<file path="config.mk">
export PLATFORM = asap7
export DESIGN_NAME = serial_add_ctrl_flat
export DESIGN_NICKNAME = d
export VERILOG_FILES = /design/src/rtl/serial_add_ctrl_if.sv /design/src/rtl/serial_add_ctrl.sv /design/src/flat_wrapper.sv
export SDC_FILE = /design/constraint.sdc
export NUM_CORES = 1
export LEC_CHECK = 0
export BUFFER_PORTS_ARGS = -buffer_cell BUFx2_ASAP7_75t_R
export CAP_MARGIN = 10
export CORE_AREA = 1.2 1.2 8.3 8.5
export CORNER = BC
export CTS_CLUSTER_DIAMETER = 5
export DETAILED_ROUTE_END_ITERATION = 16
export DIE_AREA = 0 0 9.5 9.7
export PLACE_DENSITY = 0.83
export SYNTH_ARGS = -nofsm -noshare
export SYNTH_HDL_FRONTEND = slang
export SYNTH_SLANG_ARGS = --single-unit
</file>
<file path="constraint.sdc">
# times in ps, capacitances in fF
create_clock -name clk -period 370 [get_ports clk]
set_input_delay 55.5 -clock clk [delete_from_list [all_inputs] [get_ports clk]]
set_output_delay 55.5 -clock clk [all_outputs]
set_load 1 [all_outputs]
</file>
<file path="src/rtl/serial_add_ctrl_if.sv">
// Operand/result bundle between a requester and the bit-serial adder; start is sampled only when idle.
// Master drives the request side, slave (the adder) drives status and result.
interface serial_add_ctrl_if #(
    parameter int WIDTH = 8
);
    logic             start;
    logic             sub;
    logic [WIDTH-1:0] a;
    logic [WIDTH-1:0] b;
    logic             busy;
    logic             done;
    logic [WIDTH-1:0] sum;
    logic             cout;

    modport master (
        output start, sub, a, b,
        input  busy, done, sum, cout
    );

    modport slave (
        input  start, sub, a, b,
        output busy, done, sum, cout
    );
endinterface

</file>
<file path="src/rtl/serial_add_ctrl.sv">
// Bit-serial add/subtract sequencer, LSB first, one bit per clock; done pulses WIDTH cycles after start.
// No backpressure: start is only honoured in IDLE and is dropped while busy or done.
module hf (
    input  logic a,
    input  logic b,
    output logic s,
    output logic c
);
    assign s = a ^ b;
    assign c = a & b;
endmodule

module serial_add_ctrl #(
    parameter int WIDTH = 8
) (
    input  logic              clk,
    input  logic              rst_n,
    serial_add_ctrl_if.slave  bus
);
    localparam int             CW   = $clog2(WIDTH);
    localparam logic [CW-1:0]  LAST = CW'(WIDTH - 1);

    typedef enum logic [1:0] {
        IDLE = 2'd0,
        RUN  = 2'd1,
        DONE = 2'd2
    } state_t;

    state_t           state;
    logic [WIDTH-1:0] a_sr;
    logic [WIDTH-1:0] b_sr;
    logic [WIDTH-1:0] sum_q;
    logic [CW-1:0]    cnt;
    logic             carry;
    logic             cout_q;
    logic             busy_q;
    logic             done_q;

    logic s1, c1, s, c2, c;

    // One full-adder slice built from two half adders.
    hf u_hf0 (.a(a_sr[0]), .b(b_sr[0]), .s(s1), .c(c1));
    hf u_hf1 (.a(s1),      .b(carry),   .s(s),  .c(c2));
    assign c = c1 | c2;

    always_ff @(posedge clk or negedge rst_n) begin
        if (!rst_n) begin
            state  <= IDLE;
            a_sr   <= '0;
            b_sr   <= '0;
            sum_q  <= '0;
            cnt    <= '0;
            carry  <= 1'b0;
            cout_q <= 1'b0;
            busy_q <= 1'b0;
            done_q <= 1'b0;
        end else begin
            case (state)
                IDLE: begin
                    if (bus.start) begin
                        // Subtraction is a + ~b + 1: invert b and seed the carry.
                        a_sr   <= bus.a;
                        b_sr   <= bus.sub ? ~bus.b : bus.b;
                        carry  <= bus.sub;
                        cnt    <= '0;
                        sum_q  <= '0;
                        busy_q <= 1'b1;
                        state  <= RUN;
                    end
                end
                RUN: begin
                    sum_q <= {s, sum_q[WIDTH-1:1]};
                    a_sr  <= {1'b0, a_sr[WIDTH-1:1]};
                    b_sr  <= {1'b0, b_sr[WIDTH-1:1]};
                    carry <= c;
                    if (cnt == LAST) begin
                        // Counter stops at LAST so it never wraps for power-of-two widths.
                        cout_q <= c;
                        busy_q <= 1'b0;
                        done_q <= 1'b1;
                        state  <= DONE;
                    end else begin
                        cnt <= cnt + 1'b1;
                    end
                end
                DONE: begin
                    done_q <= 1'b0;
                    state  <= IDLE;
                end
                default: begin
                    busy_q <= 1'b0;
                    done_q <= 1'b0;
                    state  <= IDLE;
                end
            endcase
        end
    end

    assign bus.busy = busy_q;
    assign bus.done = done_q;
    assign bus.sum  = sum_q;
    assign bus.cout = cout_q;
endmodule
</file>
<file path="src/flat_wrapper.sv">
// flat-port wrapper written by rule: the top's interface ports become plain ports
module serial_add_ctrl_flat 
#(
    parameter int WIDTH = 8
)
  (clk, rst_n, bus_start, bus_sub, bus_a, bus_b, bus_busy, bus_done, bus_sum, bus_cout);
  serial_add_ctrl_if #(.WIDTH(WIDTH)) bus_i ();
  input  logic clk;
  input  logic rst_n;
  input wire logic [$bits(bus_i.start)-1:0] bus_start;
  input wire logic [$bits(bus_i.sub)-1:0] bus_sub;
  input wire logic [$bits(bus_i.a)-1:0] bus_a;
  input wire logic [$bits(bus_i.b)-1:0] bus_b;
  output wire logic [$bits(bus_i.busy)-1:0] bus_busy;
  output wire logic [$bits(bus_i.done)-1:0] bus_done;
  output wire logic [$bits(bus_i.sum)-1:0] bus_sum;
  output wire logic [$bits(bus_i.cout)-1:0] bus_cout;
  assign bus_i.start = bus_start;
  assign bus_i.sub = bus_sub;
  assign bus_i.a = bus_a;
  assign bus_i.b = bus_b;
  assign bus_busy = bus_i.busy;
  assign bus_done = bus_i.done;
  assign bus_sum = bus_i.sum;
  assign bus_cout = bus_i.cout;
  serial_add_ctrl #(.WIDTH(WIDTH)) u_core (.clk(clk), .rst_n(rst_n), .bus(bus_i));
endmodule
</file>
==> results of run 1 <==
cell usage in the layout (no fill, tap or decap), types with 2 or more instances in the layout:
cell,count
AOI21x1,9
AO21x1,11
AO32x1,16
OR3x1,3
AO22x1,6
BUFx2,36
TIEHIx1,33
XNOR2x2,7
DFFASRHQNx1,33
AND3x1,9
INVx1,26
OAI21x1,3
OA21x2,3
BUFx12,2
AO22x2,3
NAND2x1,2
worst max-delay path: stages, from the launching register on:
cell and delay (ps):
DFFASRHQNx1 83, INVx5 30, OAI21x1 66, AO32x1 35
routing by layer:
layer | wire length (µm) | global-route usage | part of all wire | up-vias
M7 | 0 | 0 | 0 | -
M5 | 15 | 0.02266 | 0.037 | 0
M1 | - | - | - | 612
M2 | 147 | 0.1432 | 0.36 | 866
M4 | 51 | 0.02237 | 0.13 | 22
M3 | 191 | 0.1048 | 0.47 | 128
M6 | 0 | 0 | 0 | 0
flip-flops by register name, summed over array words and instances (netlist names):
name             count
u_core.a_sr          8
u_core.b_sr          8
u_core.bus.busy      1
u_core.bus.cout      1
u_core.bus.done      1
u_core.bus.sum       8
u_core.carry         1
u_core.cnt           3
u_core.state         2
cell type report:
class	instances	area (µm²)	area share
multi-input combinational	80	9.287	0.3183
sequential	33	12.51	0.4288
tie	33	1.443	0.04948
timing repair buffer	31	2.274	0.07796
inverter	27	1.239	0.04248
clock buffer	8	0.9040	0.03098
tap	52	1.516	0.05197
per-stage QoR:
step / instances / worst slack [ps] / utilization / hold slack, ps / power, mW
after global routing: 264 / 125.8 / 0.5920 / 31.30 / 0.6611
after global placement: 256 / 144.0 / 0.5737 / 38.28 / 0.5331
after detailed placement: 256 / 142.7 / 0.5737 / 38.87 / 0.5377
after CTS: 264 / 138.9 / 0.5920 / 31.52 / 0.6375
after floorplan: 184 / 223.4 / - / 37.27 / 0.5046
final: 264 / 131.8 / 0.5920 / 31.91 / 0.6351
cells by family after synthesis:
group	Yosys count
other	1
buffers and inverters	38
adders and majority gates	1
and+or+nand+nor	17
xor gates and xnor gates	8
AOI/OAI and AO/OA	54
DFF	33
worst max path at each step:
stage | startpoint | end | slack [ps] | cells past startpoint
final | u_core.state[0] | u_core.b_sr[7] | 132 | 3
after global routing | u_core.state[0] | u_core.b_sr[7] | 126 | 3
after CTS | u_core.state[0] | u_core.b_sr[7] | 139 | 3
after detailed placement | u_core.state[0] | u_core.b_sr[7] | 143 | 3
after global placement | u_core.state[0] | u_core.bus.sum[5] | 144 | 3
after floorplan | u_core.state[0] | u_core.a_sr[4] | 223 | 4
power breakdown:
group          switching [mW]  internal, mW
logic                   0.146         0.132
clock network          0.0446        0.0579
registers              0.0431         0.212
==> results_dict.tcl, run 1 <==
set metrics [dict create \
    status "complete, no violations" \
    grt_pass1_vias 1490 \
    cp_max_fo 28 \
    reg2reg_depth 3 \
    cap_viol_max_count 0 \
    cp-start-kind "register" \
    seq_area_frac_synth 0.5184 \
    synth_area_um2 24.13 \
    grt_pass1_wl_um 707 \
    cp.required_ps 393 \
    reg2reg_slack_ps 132 \
    synth_xor_xnor_area_share 0.05317 \
    synth_area_leaders "DFFASRHQNx1, AO32x1, INVx1, XNOR2x2, AOI21x1" \
    vdd_drop_max_mv 3.427 \
    place_area_um2 28.27 \
    clk_latency_ps 37 \
    cts-root-buf "BUFx2" \
    clock_tree.buffer_depth 2 \
    coreArea_um2 49.28 \
    max_freq_ghz 4.198 \
    areaGrowthSynthToFinish_pct 20.91 \
    antenna_cells 0 \
    synth_commonest_cells "DFFASRHQNx1, INVx1, AO32x1" \
    fin_nets 232 \
    synth_cell_type_count 27 \
    worst_clock_skew_ps 2.936 \
    gp_congestion 0.5140 \
    leakage_nw 12.17 \
    grt_usage 0.05929 \
    die_w_um 9.500 \
    vias 1628 \
    grt_setup_unrepaired "no" \
    cts_htree_levels 2 \
    synth_ff_type "DFFASRHQNx1" \
    wl_per_cell_um 1.534 \
    cts_made_buffers 5 \
    end_kind "register" \
    yosys.area_share.simple 0.06284 \
    ctsHoldBuffers 0 \
    slew_viol_final 0 \
    grt_max_degree 35 \
    tritoncts "built" \
    fillCellCount 260 \
    worstHoldPathType "primary input to register" \
    start_util 0.4897 \
    synth_comb_area_leader "compound AO/OA/AOI/OAI gates" \
    path_class "register to register" \
    worst_pin_slew_ps 128.5 \
    min_to "u_core.a_sr[7]" \
    place_hpwl_um 293.8 \
    hold_depth 2 \
    clkTransAtPathRegs_ps 22 \
    syn-instance-count 152 \
    ant_nets 0 \
    period_share 0.6439 \
    postCtsSetupBuffers 0 \
    drc_errors 0 \
    crit_arrival_ps 261 \
    yosysMostFrequentCell "DFFASRHQNx1" \
    rows 26 \
    worstReg2RegStart "u_core.state[0]" \
    yosysWarnings 1 \
    powerDensity_nw_per_um2 21770 \
    routed_wl_um 405 \
    setup_viol 0 \
    io_buffers 30 \
    synthAdderAreaFrac 0.008459 \
    ios 31 \
    viasPerCell 6.167 \
    yosys_register_bits 33 \
    finalInstanceArea_um2 29.17 \
    cts_resized 0 \
    min_from "bus_a[7]" \
    final.setup.tns_ps 0 \
    hold_viol 0 \
    first_pass_iters 4 \
    synth_compound_area_frac 0.2604 \
    die-area_um2 92.15 \
    die_h_um 9.700 \
    drt-initial-drc-count 58 \
    fin_crit_ps 238.2 \
    cts_sinks 33 \
    async_reset_ff_frac 1.000 \
    syn_area_per_cell_um2 0.1588 \
    relSlewSlack 0.5985 \
    r2r_end "u_core.b_sr[7]" \
    drive_gt1_frac 0.2642 \
    grt-ovfl-total 0 \
    yosys.area.top_type "DFFASRHQNx1" \
    synth_top_area_frac 0.5184 \
]
No activity file was read; power rests on OpenSTA's default activity.
==> inputs of run 2 (changes only) <==
==> constraint.sdc (replaced) <==
# times in ps, capacitances in fF
create_clock -name clk -period 225 [get_ports clk]
set_input_delay 33.75 -clock clk [delete_from_list [all_inputs] [get_ports clk]]
set_output_delay 33.75 -clock clk [all_outputs]
set_load 1 [all_outputs]
==> results_dict.tcl, run 2 (same netlist as run 1, synthesis figures left out) <==
set metrics [dict create \
    areaGrowthSynthToFinish_pct 22.05 \
    grt_pass1_vias 1618 \
    busiest_layer "M2" \
    grt_setup_unrepaired "no" \
    worstHoldPathType "primary input to asynchronous set/reset pin" \
    ios 31 \
    antenna_cells 0 \
    fin_crit_ps 168.1 \
    path_delay_family "flip-flops" \
    cp_slowest_cell "DFFASRHQNx1" \
    clk_latency_ps 38 \
    drc_errors 0 \
    rows 26 \
    layout_setup_ws_ps 56.91 \
    ant_nets 0 \
    die_h_um 9.700 \
    fin_nets 235 \
    cts_sinks 33 \
    layout_common_cells "BUFx2, DFFASRHQNx1, TIEHIx1" \
    cts-root-buf "BUFx2" \
    place_hpwl_um 304.8 \
    cp_cell_sequence "INVx5 > OAI21x1 > BUFx3 > AO32x1" \
    cts_made_buffers 5 \
    die_w_um 9.500 \
    cp.required_ps 251 \
    vias 1654 \
    end_kind "register" \
    viasPerCell 6.195 \
    first_pass_iters 3 \
    tritoncts "built" \
    max_freq_ghz 5.949 \
    drive_gt1_frac 0.2744 \
    cp_max_fo 28 \
    slew_viol_final 0 \
    worst_clock_skew_ps 3.028 \
    leakage_nw 12.47 \
    cts_resized 0 \
    period_share 0.7471 \
    cp-start-kind "register" \
    relSlewSlack 0.6514 \
    gp_congestion 0.5121 \
    worst_pin_slew_ps 111.5 \
    reg2reg_slack_ps 57 \
    postCtsSetupBuffers 0 \
    grt_max_degree 34 \
    crit_arrival_ps 194 \
    holdWs_ps 7.036 \
    ctsHoldBuffers 0 \
    max_stage_delay_ps 55 \
    m4_usage 0.02908 \
    routed_wl_um 431 \
    io_buffers 30 \
    start_util 0.4897 \
    die-area_um2 92.15 \
    status "complete, no violations" \
    pre_cts_ws_ps 65.42 \
    final_common_cell "BUFx2" \
    powerDensity_nw_per_um2 36060 \
    path_class "register to register" \
    vdd_drop_max_mv 6.782 \
    wl_per_cell_um 1.614 \
    cap_viol_max_count 0 \
    fillCellCount 274 \
    clkTransAtPathRegs_ps 24 \
    grt_pass1_wl_um 735 \
    grt_use_m2 0.1365 \
    coreArea_um2 49.28 \
    grt-ovfl-total 0 \
    use_m3 0.1143 \
    hold_viol 0 \
    cp.buffers_inverters 2 \
    utilization 0.5976 \
    clock_tree.buffer_depth 2 \
    final.setup.tns_ps 0 \
    grt_usage 0.06109 \
    cts_htree_levels 2 \
    setup_viol 0 \
    drt-initial-drc-count 32 \
    finalPower_mw 1.062 \
]
==> run 2: changes by cell type in the layout (fill, tap and decap cells not counted) <==
cell   before  now
BUFx2      36   35
BUFx3       1    4
INVx4       0    1
==> run 2: worst paths after layout <==
check / cells past startpoint / to / start
hold / removal: 1 / u_core.bus.sum[0] / rst_n
setup / recovery: 4 / u_core.b_sr[7] / u_core.state[0]
setup reg to reg: 4 / u_core.b_sr[7] / u_core.state[0]
hold reg to reg: 1 / u_core.b_sr[4] / u_core.b_sr[4]
min in group clk: 2 / u_core.a_sr[7] / bus_a[7]
max in group asynchronous: 1 / u_core.a_sr[6] / rst_n
==> run 2: per-layer routing <==
metal / wire length, µm / vias to the layer above
M1: - / 618
M2: 159 / 915
M3: 210 / 104
M4: 47 / 17
M5: 13 / 0
M6: 0 / 0
M7: 0 / -
==> run 2: stage by stage <==
step / cell area (µm²) / std cells
2_1_floorplan: 25.53 / 184
3_3_place_gp: 28.53 / 259
3_5_place_dp: 28.53 / 259
4_1_cts: 29.45 / 267
5_1_grt: 29.45 / 267
6_report: 29.45 / 267
==> run 2: power breakdown <==
part	switching [mW]	leakage, nW	internal [mW]	total [mW]
Sequential	0.0684	3.74	0.348	0.416
Combinational	0.249	7.99	0.225	0.474
Clock	0.0794	0.739	0.0925	0.172
Total	0.397	12.5	0.665	1.06
==> run 2: layout make-up <==
| type | count | area, µm² | area share |
|---|---|---|---|
| timing repair buffer | 34 | 2.537 | 0.08614 |
| clock inverter | 1 | 0.08748 | 0.002970 |
| tap | 52 | 1.516 | 0.05149 |
| sequential | 33 | 12.51 | 0.4248 |
| multi-input combinational | 80 | 9.287 | 0.3153 |
| clock buffer | 7 | 0.8311 | 0.02822 |
| tie | 33 | 1.443 | 0.04901 |
| inverter | 27 | 1.239 | 0.04208 |
==> run 2: worst register-to-register path: stages (launching register included) <==
cell,delay [ps]
DFFASRHQNx1,55
INVx5,18
OAI21x1,21
BUFx3,30
AO32x1,31
